**src/rtl/sprite_plot_arbiter_pkg.sv**
```systemverilog
// Shared definitions for the sprite/animation blocks: default geometry, requester
// indices and the plot sequencer state encoding.
package sprite_plot_arbiter_pkg;

    localparam int unsigned DefSprW = 10;
    localparam int unsigned DefSprH = 11;
    localparam int unsigned DefScrW = 160;
    localparam int unsigned DefScrH = 120;

    localparam int unsigned ReqPlayer = 0;
    localparam int unsigned ReqEnemy  = 1;

    typedef enum logic [1:0] {
        StIdle,
        StErase,
        StDraw,
        StDone
    } plot_state_e;

endpackage

```
**src/rtl/sprite_plot_arbiter_scan.sv**
```systemverilog
// Sprite pixel scanner: walks col 0..SPR_W-1 inside row 0..SPR_H-1 from a base corner
// and flags pixels that fall off the visible screen.
module sprite_scan
    import sprite_plot_arbiter_pkg::*;
#(
    parameter int unsigned SPR_W = DefSprW,
    parameter int unsigned SPR_H = DefSprH,
    parameter int unsigned SCR_W = DefScrW,
    parameter int unsigned SCR_H = DefScrH
) (
    input  logic       clk_i,
    input  logic       reset_i,
    input  logic       start_i,
    input  logic [7:0] base_x_i,
    input  logic [6:0] base_y_i,
    output logic       run_o,
    output logic       last_o,
    output logic       on_screen_o,
    output logic [7:0] x_o,
    output logic [6:0] y_o
);
    localparam int unsigned ColW = (SPR_W > 1) ? $clog2(SPR_W) : 1;
    localparam int unsigned RowW = (SPR_H > 1) ? $clog2(SPR_H) : 1;

    logic [ColW-1:0] col_q, col_d;
    logic [RowW-1:0] row_q, row_d;
    logic            run_q, run_d;
    logic [8:0]      x_full;
    logic [7:0]      y_full;

    // Wider sums so off-screen pixels clip instead of wrapping.
    assign x_full      = {1'b0, base_x_i} + 9'(col_q);
    assign y_full      = {1'b0, base_y_i} + 8'(row_q);
    assign on_screen_o = (x_full < 9'(SCR_W)) && (y_full < 8'(SCR_H));
    assign x_o         = x_full[7:0];
    assign y_o         = y_full[6:0];
    assign run_o       = run_q;
    assign last_o      = run_q && (col_q == ColW'(SPR_W - 1)) && (row_q == RowW'(SPR_H - 1));

    always_comb begin
        col_d = col_q;
        row_d = row_q;
        run_d = run_q;
        if (start_i) begin
            col_d = '0;
            row_d = '0;
            run_d = 1'b1;
        end else if (run_q) begin
            if (last_o) begin
                run_d = 1'b0;
            end else if (col_q == ColW'(SPR_W - 1)) begin
                col_d = '0;
                row_d = row_q + 1'b1;
            end else begin
                col_d = col_q + 1'b1;
            end
        end
    end

    always_ff @(posedge clk_i) begin
        if (reset_i) begin
            col_q <= '0;
            row_q <= '0;
            run_q <= 1'b0;
        end else begin
            col_q <= col_d;
            row_q <= row_d;
            run_q <= run_d;
        end
    end

endmodule

```
**src/rtl/sprite_plot_arbiter.sv**
```systemverilog
// Round-robin arbiter that erases a requester's sprite at its old position and redraws
// it at the new one, emitting one registered VGA pixel write per cycle.
module sprite_plot_arbiter
    import sprite_plot_arbiter_pkg::*;
#(
    parameter int unsigned SPR_W = DefSprW,
    parameter int unsigned SPR_H = DefSprH,
    parameter int unsigned SCR_W = DefScrW,
    parameter int unsigned SCR_H = DefScrH
) (
    input  logic        clk_i,
    input  logic        reset_i,
    input  logic [1:0]  req_i,
    input  logic [15:0] old_x_i,
    input  logic [13:0] old_y_i,
    input  logic [15:0] new_x_i,
    input  logic [13:0] new_y_i,
    input  logic [5:0]  colour_i,
    input  logic [2:0]  bg_colour_i,
    output logic [1:0]  grant_o,
    output logic [1:0]  done_o,
    output logic        busy_o,
    output logic        plot_o,
    output logic [7:0]  vga_x_o,
    output logic [6:0]  vga_y_o,
    output logic [2:0]  vga_colour_o
);
    plot_state_e state_q, state_d;
    logic [1:0]  grant_q, grant_d, done_q, done_d;
    logic        busy_q, busy_d, plot_q, plot_d;
    logic [7:0]  vga_x_q, vga_x_d, old_x_q, old_x_d, new_x_q, new_x_d;
    logic [6:0]  vga_y_q, vga_y_d, old_y_q, old_y_d, new_y_q, new_y_d;
    logic [2:0]  vga_colour_q, vga_colour_d, colour_q, colour_d;
    logic        rr_last_q, rr_last_d;  // index of the requester granted last
    logic        draw_q, draw_d;        // scanner is walking the new position

    logic       req_any, win;
    logic       scan_start, scan_run, scan_last, scan_on;
    logic [7:0] scan_x;
    logic [6:0] scan_y;

    assign req_any = |req_i;
    assign win     = req_i[ReqEnemy] & (~req_i[ReqPlayer] | ~rr_last_q);

    sprite_scan #(
        .SPR_W(SPR_W),
        .SPR_H(SPR_H),
        .SCR_W(SCR_W),
        .SCR_H(SCR_H)
    ) u_scan (
        .clk_i      (clk_i),
        .reset_i    (reset_i),
        .start_i    (scan_start),
        .base_x_i   (draw_q ? new_x_q : old_x_q),
        .base_y_i   (draw_q ? new_y_q : old_y_q),
        .run_o      (scan_run),
        .last_o     (scan_last),
        .on_screen_o(scan_on),
        .x_o        (scan_x),
        .y_o        (scan_y)
    );

    // The scanner runs one cycle ahead of the registered outputs, so state_q tracks
    // what is currently visible on the pins.
    always_comb begin
        state_d    = state_q;
        grant_d    = '0;
        done_d     = '0;
        scan_start = 1'b0;
        draw_d     = draw_q;
        rr_last_d  = rr_last_q;
        old_x_d    = old_x_q;
        old_y_d    = old_y_q;
        new_x_d    = new_x_q;
        new_y_d    = new_y_q;
        colour_d   = colour_q;
        unique case (state_q)
            StIdle: begin
                if (req_any) begin
                    state_d      = StErase;
                    scan_start   = 1'b1;
                    draw_d       = 1'b0;
                    rr_last_d    = win;
                    grant_d[win] = 1'b1;
                    old_x_d      = win ? old_x_i[15:8] : old_x_i[7:0];
                    old_y_d      = win ? old_y_i[13:7] : old_y_i[6:0];
                    new_x_d      = win ? new_x_i[15:8] : new_x_i[7:0];
                    new_y_d      = win ? new_y_i[13:7] : new_y_i[6:0];
                    colour_d     = win ? colour_i[5:3] : colour_i[2:0];
                end
            end
            StErase: begin
                grant_d = grant_q;
                if (scan_last && !draw_q) begin
                    scan_start = 1'b1;
                    draw_d     = 1'b1;
                end
                if (draw_q) begin
                    state_d = StDraw;
                end
            end
            StDraw: begin
                if (scan_run) begin
                    grant_d = grant_q;
                end else begin
                    state_d = StDone;
                    done_d  = grant_q;
                end
            end
            StDone: begin
                state_d = StIdle;
            end
        endcase
        busy_d       = (state_d == StErase) || (state_d == StDraw);
        plot_d       = scan_run && scan_on;
        vga_x_d      = plot_d ? scan_x : '0;
        vga_y_d      = plot_d ? scan_y : '0;
        vga_colour_d = plot_d ? (draw_q ? colour_q : bg_colour_i) : '0;
    end

    always_ff @(posedge clk_i) begin
        if (reset_i) begin
            state_q      <= StIdle;
            grant_q      <= '0;
            done_q       <= '0;
            busy_q       <= 1'b0;
            plot_q       <= 1'b0;
            vga_x_q      <= '0;
            vga_y_q      <= '0;
            vga_colour_q <= '0;
            rr_last_q    <= 1'b1;
            draw_q       <= 1'b0;
            old_x_q      <= '0;
            old_y_q      <= '0;
            new_x_q      <= '0;
            new_y_q      <= '0;
            colour_q     <= '0;
        end else begin
            state_q      <= state_d;
            grant_q      <= grant_d;
            done_q       <= done_d;
            busy_q       <= busy_d;
            plot_q       <= plot_d;
            vga_x_q      <= vga_x_d;
            vga_y_q      <= vga_y_d;
            vga_colour_q <= vga_colour_d;
            rr_last_q    <= rr_last_d;
            draw_q       <= draw_d;
            old_x_q      <= old_x_d;
            old_y_q      <= old_y_d;
            new_x_q      <= new_x_d;
            new_y_q      <= new_y_d;
            colour_q     <= colour_d;
        end
    end

    assign grant_o      = grant_q;
    assign done_o       = done_q;
    assign busy_o       = busy_q;
    assign plot_o       = plot_q;
    assign vga_x_o      = vga_x_q;
    assign vga_y_o      = vga_y_q;
    assign vga_colour_o = vga_colour_q;

endmodule

```
**config.mk**
```make
export PLATFORM = ihp-sg13g2
export DESIGN_NAME = sprite_plot_arbiter
export DESIGN_NICKNAME = d
export VERILOG_FILES = /design/src/rtl/sprite_plot_arbiter_pkg.sv /design/src/rtl/sprite_plot_arbiter_scan.sv /design/src/rtl/sprite_plot_arbiter.sv
export SDC_FILE = /design/constraint.sdc
export NUM_CORES = 1
export LEC_CHECK = 0
export BUFFER_PORTS_ARGS = -buffer_cell sg13g2_buf_2
export CAP_MARGIN = 5
export CORE_UTILIZATION = 35
export DETAILED_ROUTE_END_ITERATION = 16
export GPL_TIMING_DRIVEN = 0
export PLACE_DENSITY = 0.64
export REMOVE_ABC_BUFFERS = 1
export SETUP_SLACK_MARGIN = 0.1
export SYNTH_ARGS = -nofsm -noshare
export SYNTH_HDL_FRONTEND = slang
export SYNTH_SLANG_ARGS = --single-unit
```
**constraint.sdc**
```tcl
create_clock -name clk_i -period 1.8 [get_ports clk_i]
set_input_delay 0.09 -clock clk_i [delete_from_list [all_inputs] [get_ports clk_i]]
set_output_delay 0.09 -clock clk_i [all_outputs]
set_load 0.02 [all_outputs]
```
==> impl.org, run 1 <==
** Timing
- In this run the tightest slew margin relative to its limit is 0.8744.
- Final setup fails :: 0
- RSZ-0062 raised after global routing :: yes
- The max-fanout violation count is 1.
- Pin slew with the least headroom to its limit :: 0.3150 ns
- Timing would allow up to 591.2 MHz.
- For the final database, setup skew stands at between 0.008 and 0.009 ns.
- The number of max-slew violations in the final report is 0.
- Tcrit/Tclk final :: 0.9397
- Final min period :: 1.691 ns
- The number of failing hold endpoints at the final stage came to 0.

** Floorplan
- Number of well taps :: 0
- Full die area :: around 32,000 µm²
- The initial utilization of the core area, before any placement, comes to 0.3555.
- Horizontal die dimension :: about 180 µm
- Core Region :: roughly 21,000 µm²
- Top-level I/O count :: slightly below 100
- Row generation in the floorplan step produced 38 rows.
- Die Height :: roughly 180 µm

** Finish
- Summing all non-filler instances in the final layout gives an area of a little under 10,000 µm².
- Most frequent standard cell in the layout excluding fill and tap cells :: buf_2
- In the final layout, the share of cells above drive strength 1 is 0.2443.
- Filler Cells Inserted :: about 1,200
- Relative to the synthesized area, the layout overhead comes to 33.18%.
- The repair_antennas step left the layout with diodes totalling 0.
- For this run, the post-layout net count is 720.
- In the layout the commonest cells are 100 x buf_2, 70 x tiehi, 69 x dfrbpq_1.

** Placement
- Area post-placement :: 8566 µm²
- Routability-driven placement finished with a final weighted congestion of just under 0.5.
- Buffers added on ports :: 96
- Half-perimeter wire length after placement :: roughly 13,000 µm

** Worst setup path
- Peak fanout along the critical path :: 8
- Most numerous cell on the critical path :: buf_8
- Sort of element at the end of the critical path :: flip-flop
- The slowest stage of the critical path is the dfrbpq_2 cell.
- Data required time of the worst path :: roughly 2.0 ns
- The setup check on the worst reg-to-reg path leaves a slack of about 0.11 ns.
- STA classifies the critical path startpoint as a flip-flop.
- Delay of the slowest critical-path stage :: between 0.15 and 0.2 ns
- The worst register-to-register path ends at vga_y_o[4]$_SDFF_PP0_.
- In this run the critical register-to-register path is launched from draw_q$_SDFFE_PP0P_.
- STA puts the critical path data arrival time at 1.84 ns.
- Traced cell by cell, the critical path runs through buf_8 > buf_4 > buf_8 > mux2_2 > a22oi_1 > a221oi_1 > nand3b_1 > and2_2 > buf_8 > buf_8 > nor4_2.
- The worst register-to-register path has a depth of 11.
- The critical path is of the flip-flop to flip-flop type.

** Synthesis
- Share of the yosys chip area belonging to registers :: 0.4649
- Number of warnings issued by yosys :: 1
- Proportion of netlist area held by the largest area contributor :: 0.4649
- Synthesis instantiated 38 different standard cells from the library.
- Sorting the synthesized cells by area gives the leading types as dfrbpq_1 46%, mux2_1 6.1%, nor2_1 6.1%.
- Synthesis handed over a netlist of roughly 440 instances.
- Mean Syn Cell Area :: 16.96 µm²
- Leading area contributor after synthesis :: dfrbpq_1
- Mapped cell area :: about 7400 µm²
- Number of flip-flops and latches in the synthesized netlist :: 70

** Clock network
- Clock slew seen by the registers of the worst setup and hold paths :: ~0.030 ns
- For this design, the sink count on the clock tree is 70.
- The H-tree was split into 4 levels.
- Skew-Pair Late Insertion Delay :: approximately 0.30 ns
- CTS placed an instance of buf_8 at the clock tree root.
- CTS tree :: built
- Number of buffers created by CTS :: 17
- Counting along the longest clock path gives a buffer depth of 2.

** Hold path
- The worst hold path begins at bg_colour_i[1].
- Along the worst hold path, the cell count comes to 3.
- The worst hold path terminates at vga_colour_o[1]$_SDFF_PP0_.
- HP Class :: input pin to flip-flop

** Global routing
- Global-route congestion overflow total :: 0
- Antenna violations before repair :: 0
- Via count of the first global-routing pass :: ~3,700
- Entering global routing, the biggest net connects 17 pins.
- Global-route wire length before repair :: 25,030 µm
- For this run, the total global-route usage over all layers was measured as 0.06813.

** Route
- Metal3 Routed Length :: between 6000 and 7000 µm
- Iteration-0 DRC count of the detailed router :: ~220
- In this run the remaining antenna-violating nets after routing total 0.
- Total iterations of the first detailed-routing run :: 4
- After detailed routing, the average wire length per cell comes to ~25 µm.
- After detailed routing, the wire length on Metal2 is about 9800 µm.
- Summing over every cut layer, the via total after detailed routing is about 3,600.
- Ratio of routed vias to standard cells :: approximately 5.5
- Summed over all layers, the routed wires come to 16,220 µm.
- DRC errors left :: 0
- Amount of wire on Metal4 after detailed routing :: about 280 µm

** Power and ir drop
- Across the VDD grid, the largest voltage drop is 2.718 mV.
- In this run the power density over the cells is roughly 470 nW/µm².
- The design draws ~4.6 mW.
- The analysis attributes to cell leakage a power of 743.6 nW.

** Run status
- The run finished, with violations left.
- Violations in the final reports :: max-fanout violations

** Flow run
- Maximum capacitance violations :: 0
cells in the mapped netlist:
cell	count
a21o_1	8
a21oi_1	36
mux2_1	25
nand2_2	1
dfrbpq_1	70
a21oi_2	4
a221oi_1	5
inv_2	2
nand2_1	29
and2_1	14
nor2_2	1
nor4_2	3
nor4_1	1
nand2b_1	10
xnor2_1	13
mux2_2	5
or2_2	1
nand3_1	9
or4_1	2
buf_2	2
buf_4	4
and4_2	1
nor2_1	62
xor2_1	9
nor3_2	9
inv_1	5
a22oi_1	17
o21ai_1	7
tiehi	1
and3_1	2
nor3_1	26
or2_1	2
buf_1	24
nor2b_1	5
buf_8	4
nand3b_1	6
nand4_1	7
buf_16	3
critical path: cells and delay by family, from the launching register on:
| family | cells | cell delay, ns |
|---|---|---|
| AOI/OAI and AO/OA | 2 | 0.26 |
| buffers and inverters | 5 | 0.48 |
| DFF | 1 | 0.19 |
| muxes | 1 | 0.18 |
| and+or+nand+nor | 3 | 0.45 |
sequential cells by signal (all words and copies together), names as in the netlist, 3 cells and up:
name / count
new_y_q: 7
old_y_q: 7
new_x_q: 8
vga_y_o: 7
vga_x_o: 8
old_x_q: 8
vga_colour_o: 3
u_scan.row_q: 4
colour_q: 3
u_scan.col_q: 4
cell type report:
class | instances | area, µm² | area share
timing repair buffer | 161 | 1608 | 0.1636
clock buffer | 17 | 749.3 | 0.07627
sequential | 70 | 3431 | 0.3492
multi-input combinational | 320 | 3433 | 0.3494
inverter | 7 | 41.73 | 0.004247
clock inverter | 10 | 54.43 | 0.005540
tie | 70 | 508.0 | 0.05171
worst max-delay path by stage:
| stage | startpoint | slack, ns | cells past startpoint | endpoint |
|---|---|---|---|---|
| after CTS | draw_q$_SDFFE_PP0P_ | 0.1 | 11 | vga_y_o[4]$_SDFF_PP0_ |
| final | draw_q$_SDFFE_PP0P_ | 0.11 | 11 | vga_y_o[4]$_SDFF_PP0_ |
| after global routing | draw_q$_SDFFE_PP0P_ | -0.006 | 12 | vga_x_o[3]$_SDFF_PP0_ |
| after detailed placement | draw_q$_SDFFE_PP0P_ | -0.58 | 11 | vga_y_o[4]$_SDFF_PP0_ |
| after global placement | draw_q$_SDFFE_PP0P_ | -1.48 | 6 | vga_y_o[4]$_SDFF_PP0_ |
| after floorplan | draw_q$_SDFFE_PP0P_ | -0.66 | 6 | vga_x_o[4]$_SDFF_PP0_ |
routing by layer:
metal	track usage	up-vias	share of wire
Metal2	0.1873	1597	0.60
Metal4	0	2	0.017
Metal3	0.09599	57	0.38
Metal1	-	1920	-
Metal5	0	-	0.000062
repair_timing:
action                                 CTS  global route
setup endpoints to repair               19            31
endpoints found under the hold margin    3             1
gates resized for setup                 29            10
setup buffers                           11             9
pin swaps                                5             6
hold buffers                             3             1
through the flow:
step	std cells	hold WS, ns	util	setup slack, ns	setup TNS, ns
2_1_floorplan	467	0.1427	-	-0.6591	-11.59
3_3_place_gp	563	0.2776	0.3984	-1.484	-35.26
3_5_place_dp	604	0.2825	0.4127	-0.5843	-8.554
4_1_cts	645	0.0002037	0.4663	0.09856	0
5_1_grt	655	0.0001444	0.4734	-0.005570	-0.006196
6_report	655	0.01262	0.4734	0.1086	0
cell families after synthesis:
kind of cell              after synthesis  synth area share
buffers and inverters                  44           0.07084
and+or+nand+nor                       191            0.2356
other                                   1         0.0009839
AOI/OAI and AO/OA                      77            0.1094
DFF                                    70            0.4649
xor gates and xnor gates               22           0.04329
muxes                                  30           0.07502
power by group:
group,switching [mW],internal [mW],total [mW]
combinational,0.240,0.204,0.444
sequential,0.0394,2.23,2.27
clock,0.556,1.34,1.90
total,0.835,3.78,4.61
Note: power is estimated with default switching activity, not from simulation.
==> run 2, diff against run 1 <==
==> constraint.sdc (replaced) <==
create_clock -name clk_i -period 2 [get_ports clk_i]
set_input_delay 0.1 -clock clk_i [delete_from_list [all_inputs] [get_ports clk_i]]
set_output_delay 0.1 -clock clk_i [all_outputs]
set_load 0.02 [all_outputs]
==> run 2 against run 1 <==
  * The run still ends with max-fanout violations unresolved
  * Sequential power down 10%
  * Die area unchanged
  * Worst hold slack improved by 0.0078 ns
  * Flip-flop and latch count unchanged
  * Largest cell class is now registers
==> impl.org, run 2 (synthesis gave the netlist of run 1 again) <==
** Route
- The first-pass iteration count of the detailed router came to 4 (unchanged).
- DRT Wirelength :: 15,800 µm (was 16,220 µm)
- Ratio of routed vias to standard cells :: 5.484 (was 5.460)
- Routed wire per std cell :: 24.61 µm (was 24.76 µm)
- The total vias in the final route came to 3,521 (was 3,576).
- Iteration-0 DRC count of the detailed router :: 206 (was 218)
- The remaining antenna violation count after routing came to 0 (unchanged).
- DRC errors left :: 0 (unchanged)

** Finish
- The multi-input gate area in the final layout was 3420 µm² (was 3433 µm²).
- The number of fill cells is 1,258 (was 1,238).
- Layout overhead on the synthesized area :: 29.73% (was 33.18%)
- Ant diodes :: 0 (unchanged)
- Final layout net count :: 707 (was 720)
- Share of the core filled with cells :: 0.4612 (was 0.4734)
- Combined flip-flop and latch cell area :: 3429 µm² (was 3431 µm²)
- The fraction of layout instances using a drive strength above 1 came to 0.2368 (was 0.2443).
- Commonest non-fill, non-tap cells in the layout: 97 x buf_2, 70 x dfrbpq_1, 70 x tiehi (was 100 x buf_2, 70 x tiehi, 69 x dfrbpq_1).
- Most frequent standard cell in the layout excluding fill and tap cells :: buf_2 (unchanged)
- The final cell count without fillers was 642 (was 655).

** Power and ir drop
- Part of the power in the clock network :: 0.412 (about the same)
- The sequential cell fraction of total power was 0.494 (was 0.492).
- Combinational Power Share :: 0.093 (was 0.096)
- The fraction of power spent switching nets came to 0.1789 (was 0.1810).
- Internal power :: 3.387 mW (was 3.776 mW)
- Peak VDD IR :: 5.976 mV (was 2.718 mV)
- Reported net switching power :: 0.7382 mW (was 0.8348 mW)
- The total power per unit cell area was 431.1 nW/µm² (was 469.3 nW/µm²).
- The power consumption was 4.126 mW (was 4.611 mW).
- Leakage power summed over all cells :: 751.2 nW (was 743.6 nW)

** Timing
- The max-fanout violation count came to 1 (unchanged).
- RSZ-0062 raised after global routing: no (was yes).
- The final setup violation count is 0 (unchanged).
- The worst hold-check slack came to 0.02046 ns (was 0.01262 ns).
- The maximum frequency from static timing analysis is 561.5 MHz (was 591.2 MHz).
- The actual transition at the worst max-transition pin is 0.3291 ns (was 0.3150 ns).
- Fin Clk Skew :: 0.007066 ns (was 0.008279 ns)
- The share of the clock period used by the worst path after layout was 0.8904 (was 0.9397).
- Max-Slew Margin vs Limit :: 0.8687 (was 0.8744)
- Final hold vios :: 0 (unchanged)
- The clock period minus worst slack came to 1.781 ns (was 1.691 ns).
- The number of max-slew violations in the final report is 0 (unchanged).

** Worst setup path
- Cells along the critical path :: buf_4 > buf_8 > buf_8 > mux2_2 > a221oi_1 > a221oi_1 > a21oi_2 > nand4_1 > buf_2 > buf_8 > buf_1 > nor3_1 (was buf_8 > buf_4 > buf_8 > mux2_2 > a22oi_1 > a221oi_1 > nand3b_1 > and2_2 > buf_8 > buf_8 > nor4_2)
- Startpoint-to-endpoint class of the critical path :: flip-flop to flip-flop (unchanged)
- The highest net fanout along the worst path is 8 (unchanged).
- The most frequent cell on the critical path is buf_8 (unchanged).
- The endpoint type of the worst setup path was a flip-flop (unchanged).
- The data required time at the worst endpoint came to 2.16 ns (was 1.95 ns).
- The critical path startpoint category is a flip-flop (unchanged).
- Delay of the slowest critical-path stage :: 0.23 ns (was 0.19 ns)
- Critical path data arrival time :: 1.94 ns (was 1.84 ns)
- The cell at the slowest stage of the critical path is a221oi_1 (was dfrbpq_2).

** Clock network
- Total clock sinks :: 70 (unchanged)
- The number of buffers on the longest clock path came to 2 (unchanged).
- The clock latency at the later pin of the worst-skew pair is 0.29 ns (was 0.30 ns).
- CTS Root Buffer Type :: buf_8 (unchanged)
- The clock tree from TritonCTS is built (unchanged).
- The clock slew at the register clock pins of the worst setup and hold paths is 0.03 ns (about the same).
- The number of CTS-inserted buffers was 17 (unchanged).
- Hold buffers post-CTS :: 0 (was 3)
- The depth of the CTS H-tree is 4 (unchanged).

** Floorplan
- The number of cell rows is 38 (unchanged).
- The die area came to 32,470 µm² (unchanged).
- The die span in y came to 180.2 µm (unchanged).
- The horizontal die dimension is 180.2 µm (unchanged).
- The number of I/O pins is 97 (unchanged).
- Core Region :: 20,750 µm² (unchanged)
- The number of tapcells was 0 (unchanged).
- Initial core utilization :: 0.3555 (unchanged)

** Global routing
- Antenna violations before repair :: 0 (unchanged)
- Maximum number of pins on one net before global-route repair :: 17 (unchanged)
- The first-pass GRT wire length came to 24,620 µm (was 25,030 µm).
- The overflow left after global routing is 0 (unchanged).
- Via count of the first global-routing pass :: 3,634 (was 3,680)
- Total routing resource utilization after global routing :: 0.06708 (was 0.06813)

** Placement
- Half-perimeter wire length after placement :: 12,530 µm (unchanged)
- The count of placed standard cells including taps was 604 (unchanged).
- The final weighted congestion in routability-driven placement came to 0.4957 (unchanged).
- Buffers added on ports :: 96 (unchanged)

** Flow run
- The total of max-cap violations came to 0 (unchanged).

** Run status
- Result of the run :: complete, but fails checks (unchanged)
- Violations in the final reports :: max-fanout violations (unchanged)

** Hold path
- HP Class :: input pin to flip-flop (unchanged)
[run 2: changes by cell type in the layout (fill, tap and decap cells not counted)]
cell and delta:
buf_1 -4, dlygate4sd3_1 -4, buf_2 -3, buf_4 +3, buf_8 -3, buf_16 -2
dfrbpq_1 +1, dfrbpq_2 -1, nand2b_1 +1, nand2b_2 -1, nor3_1 +1, nor3_2 -1
[run 2: final cells by class]
class	count	area share
timing repair buffer	148	0.1429
clock buffer	17	0.07829
sequential	70	0.3583
tie	70	0.05308
clock inverter	10	0.005687
multi-input combinational	320	0.3573
inverter	7	0.004360
[run 2: worst max-delay path: cells and delay by family, from the launching register on]
kind | cells | cell delay [ns]
muxes | 1 | 0.19
AOI/OAI and AO/OA | 3 | 0.51
and+or+nand+nor | 2 | 0.19
buffers and inverters | 6 | 0.58
DFF | 1 | 0.17
[run 2: per-stage QoR]
stage / area (µm²) / setup slack, ns / TNS, ns
floorplan: 7397 / -0.4591 / -7.786
global placement: 8268 / -1.284 / -28.41
detailed placement: 8566 / -0.3843 / -4.769
CTS: 9444 / 0.1007 / 0
global route: 9571 / 0.1087 / 0
finish: 9571 / 0.2192 / 0
[run 2: repair_timing]
action / 4_1_cts / 5_1_grt
cloned: 0 / 0
resized for setup: 17 / 7
setup buffers: 2 / 9
pin swaps: 4 / 6
endpoints found under the setup margin: 19 / 19
[run 2: final timing paths]
check | start | endpoint | slack, ns | depth (start not counted)
worst max-delay path | draw_q$_SDFFE_PP0P_ | vga_colour_o[0]$_SDFF_PP0_ | 0.22 | 12
worst min-delay path | bg_colour_i[2] | vga_colour_o[2]$_SDFF_PP0_ | 0.02 | 3
worst max register to register | draw_q$_SDFFE_PP0P_ | vga_colour_o[0]$_SDFF_PP0_ | 0.22 | 12
worst min register to register | grant_o[0]$_SDFFE_PP0P_ | done_o[0]$_SDFF_PP0_ | 0.29 | 1
[run 2: power by group through the flow]
| stage | logic [mW] | clock network (mW) | registers [mW] |
|---|---|---|---|
| after floorplan | 0.216 | 0 | 2.06 |
| after global placement | 0.342 | 0 | 2.05 |
| after detailed placement | 0.372 | 0 | 2.06 |
| after CTS | 0.377 | 1.73 | 2.04 |
| after global routing | 0.431 | 1.80 | 2.05 |
| final | 0.386 | 1.70 | 2.04 |
[run 2: layer usage]
| metal | track usage | routed length (µm) | up-vias |
|---|---|---|---|
| Metal2 | 0.1823 | 9256 | 1563 |
| Metal3 | 0.09610 | 6113 | 58 |
| Metal4 | 0 | 399 | 2 |
| Metal1 | - | - | 1898 |
| Metal5 | 0 | 27 | - |
==> run 3, diff against run 2 <==
==> constraint.sdc (replaced) <==
create_clock -name clk_i -period 1.7 [get_ports clk_i]
set_input_delay 0.085 -clock clk_i [delete_from_list [all_inputs] [get_ports clk_i]]
set_output_delay 0.085 -clock clk_i [all_outputs]
set_load 0.02 [all_outputs]
==> run 3 against run 2 <==
  * The flow finishes with violations (max-fanout violations, negative setup slack)
  * Sequential share of layout area down 1.3 points
  * First-iteration DRC count up 9.2%
  * Combinational power up 24%
  * Fmax up 4.7%
  * Largest cell class is now multi-input gates
  * Largest power group unchanged
  * Highest routed layer is now Metal4
==> impl.org, run 3 (synthesis gave the netlist of run 1 again) <==
** Finish
- Layout Cells excl Fill :: 664 (was 642)
- Commonest non-fill, non-tap cells in the layout: 102 x buf_2, 70 x tiehi, 69 x dfrbpq_1 (was 97 x buf_2, 70 x dfrbpq_1, 70 x tiehi).
- The final net count came to 729 (was 707).
- The post-route standard cell area excluding fillers is 9947 µm² (was 9571 µm²).
- Share of the core filled with cells :: 0.4793 (was 0.4612)
- Layout overhead on the synthesized area :: 34.83% (was 29.73%)
- Share of layout cells above drive strength 1 :: 0.2425 (was 0.2368)
- Most frequent standard cell in the layout excluding fill and tap cells :: buf_2 (unchanged)
- The count of antenna diodes in the layout came to 0 (unchanged).

** Power and ir drop
- Peak VDD IR :: 5.142 mV (was 5.976 mV)
- The clock network fraction of design power is 0.411 (was 0.412).
- Internal power :: 4.006 mW (was 3.387 mW)
- The static leakage is 737.3 nW (was 751.2 nW).
- Combinational Power Share :: 0.098 (was 0.093)
- The switching component of the power came to 0.8825 mW (was 0.7382 mW).
- The fraction of power spent switching nets was 0.1805 (was 0.1789).
- The sequential cell fraction of total power came to 0.491 (was 0.494).
- Power per cell area :: 491.5 nW/µm² (was 431.1 nW/µm²)

** Clock network
- Maximum clock path buffer count :: 2 (unchanged)
- Count of H-tree levels built during CTS :: 4 (unchanged)
- Skew-Pair Late Insertion Delay :: 0.30 ns (was 0.29 ns)
- Clock slew seen by the registers of the worst setup and hold paths :: 0.03 ns (about the same)
- Number of buffers created by CTS :: 17 (unchanged)
- Total clock sinks :: 70 (unchanged)
- The library cell used as clock root buffer was buf_8 (unchanged).
- CTS tree :: built (unchanged)

** Global routing
- The overflow left after global routing is 0 (unchanged).
- The number of global-route vias before repair came to 3,696 (was 3,634).
- The initial antenna violation count came to 0 (unchanged).
- Maximum number of pins on one net before global-route repair :: 17 (unchanged)
- The total global-route track usage is 0.06849 (was 0.06708).
- The first-pass GRT wire length was 25,160 µm (was 24,620 µm).

** Route
- The routed wirelength normalized by instance count is 24.69 µm (was 24.61 µm).
- Iteration-0 DRC count of the detailed router :: 225 (was 206)
- The routed length on Metal4 is 470 µm (was 399 µm).
- Total routed wire length on the Metal2 layer :: 9686 µm (was 9256 µm)
- The mean number of vias per cell came to 5.492 (was 5.484).
- The number of design rule violations left after detail routing is 0 (unchanged).
- Max layer used :: Metal4 (was Metal5)
- Total iterations of the first detailed-routing run :: 4 (unchanged)
- DRT Wirelength :: 16,400 µm (was 15,800 µm)
- The remaining antenna violation count after routing came to 0 (unchanged).
- The routed length on Metal3 came to 6239 µm (was 6113 µm).
- The total vias in the final route is 3,647 (was 3,521).

** Floorplan
- The number of tapcells was 0 (unchanged).
- The core outline area came to 20,750 µm² (unchanged).
- The number of cell rows is 38 (unchanged).
- Initial core utilization :: 0.3555 (unchanged)
- Full die area :: 32,470 µm² (unchanged)
- Die Height :: 180.2 µm (unchanged)
- Top-level I/O count :: 97 (unchanged)
- Horizontal die dimension :: 180.2 µm (unchanged)

** Worst setup path
- The endpoint type of the worst setup path is a flip-flop (unchanged).
- Cells along the critical path :: buf_8 > buf_4 > buf_8 > mux2_2 > a22oi_1 > a221oi_1 > nand3b_1 > and2_2 > buf_8 > buf_8 > nor4_2 (was buf_4 > buf_8 > buf_8 > mux2_2 > a221oi_1 > a221oi_1 > a21oi_2 > nand4_1 > buf_2 > buf_8 > buf_1 > nor3_1)
- The delay contributed by the slowest stage of the critical path came to 0.19 ns (was 0.23 ns).
- Data required time of the worst path :: 1.85 ns (was 2.16 ns)
- Most numerous cell on the critical path :: buf_8 (unchanged)
- Startpoint-to-endpoint class of the critical path :: flip-flop to flip-flop (unchanged)
- Highest-delay cell along the critical path :: dfrbpq_2 (was a221oi_1)
- Peak fanout along the critical path :: 8 (unchanged)
- Critical path launch point type :: flip-flop (unchanged)
- Critical path data arrival time :: 1.85 ns (was 1.94 ns)

** Timing
- Final hold vios :: 0 (unchanged)
- The worst clock skew was 0.009122 ns (was 0.007066 ns).
- Max-Slew Margin vs Limit :: 0.8724 (was 0.8687)
- Final min period :: 1.702 ns (was 1.781 ns)
- Pin slew with the least headroom to its limit :: 0.3199 ns (was 0.3291 ns)
- Top achievable clock speed :: 587.7 MHz (was 561.5 MHz)
- The number of max-slew violations in the final report is 0 (unchanged).
- The setup slack of the critical path after layout was -0.001660 ns (was 0.2192 ns).
- The share of the clock period used by the worst path after layout was 1.001 (was 0.8904).
- Final setup fails :: 1 (was 0)
- The total negative slack for setup checks came to -0.001660 ns (was 0 ns).
- RSZ-0062 raised after global routing: yes (was no).
- The max-fanout violation count was 1 (unchanged).

** Hold path
- The class of the most critical hold timing path is input pin to flip-flop (unchanged).

** Placement
- Placed insts :: 604 (unchanged)
- Area post-placement :: 8566 µm² (unchanged)
- The final weighted congestion in routability-driven placement is 0.4957 (unchanged).
- Buffers added on ports :: 96 (unchanged)
- The HPWL after detailed placement is 12,530 µm (unchanged).

** Run status
- Violations in the final reports: max-fanout violations, negative setup slack (was max-fanout violations).
- Result of the run :: complete, but fails checks (unchanged)

** Flow run
- Maximum capacitance violations :: 0 (unchanged)
## run 3: layout make-up
type | instances | area [µm²]
timing repair buffer | 170 | 1725
multi-input combinational | 320 | 3436
sequential | 70 | 3431
clock buffer | 17 | 749.3
clock inverter | 10 | 54.43
inverter | 7 | 41.73
fill | 1237 | 10810
tie | 70 | 508.0
## run 3: path summary, 6_finish.rpt
kind | startpoint | to | slack [ns] | cells past startpoint
setup / recovery | draw_q$_SDFFE_PP0P_ | vga_y_o[4]$_SDFF_PP0_ | -0.002 | 11
hold / removal | bg_colour_i[1] | vga_colour_o[1]$_SDFF_PP0_ | 0.01 | 3
setup reg to reg | draw_q$_SDFFE_PP0P_ | vga_y_o[4]$_SDFF_PP0_ | -0.002 | 11
hold reg to reg | grant_o[0]$_SDFFE_PP0P_ | done_o[0]$_SDFF_PP0_ | 0.28 | 1
## run 3: metal layers
| layer | vias to the layer above | global-route usage |
|---|---|---|
| Metal1 | 1936 | - |
| Metal2 | 1632 | 0.1897 |
| Metal3 | 79 | 0.09536 |
| Metal4 | 0 | 0 |
| Metal5 | - | 0 |
## run 3: critical path: cells and delay by family (launching register included)
kind            cells  cell delay, ns
mux                 1            0.18
compound gates      2            0.26
buf+inv             5            0.48
flops               1            0.19
simple gates        3            0.45
## run 3: power groups by stage
| stage | Sequential (mW) | Clock [mW] | Combinational, mW |
|---|---|---|---|
| 3_3_place_gp | 2.42 | 0 | 0.403 |
| 4_1_cts | 2.40 | 2.04 | 0.463 |
| 2_1_floorplan | 2.42 | 0 | 0.254 |
| 5_1_grt | 2.41 | 2.11 | 0.531 |
| 3_5_place_dp | 2.42 | 0 | 0.438 |
| 6_report | 2.40 | 2.01 | 0.479 |
## run 3: timing repair
item                       CTS  global route
resized for setup           32             6
gates cloned                 0             0
pin swaps                    5             6
setup endpoints to repair   23            41
hold endpoints to repair     6             5
hold buffers                 6             7
setup buffers               12             8
## run 3: stage by stage
stage / power (mW) / hold WS, ns / setup WS (ns)
6_report: 4.889 / 0.01374 / -0.001660
5_1_grt: 5.052 / 0.002716 / -0.1365
4_1_cts: 4.901 / 0.0008653 / -0.001186
3_5_place_dp: 2.856 / 0.2825 / -0.6843
3_3_place_gp: 2.820 / 0.2776 / -1.584
2_1_floorplan: 2.673 / 0.1377 / -0.7591
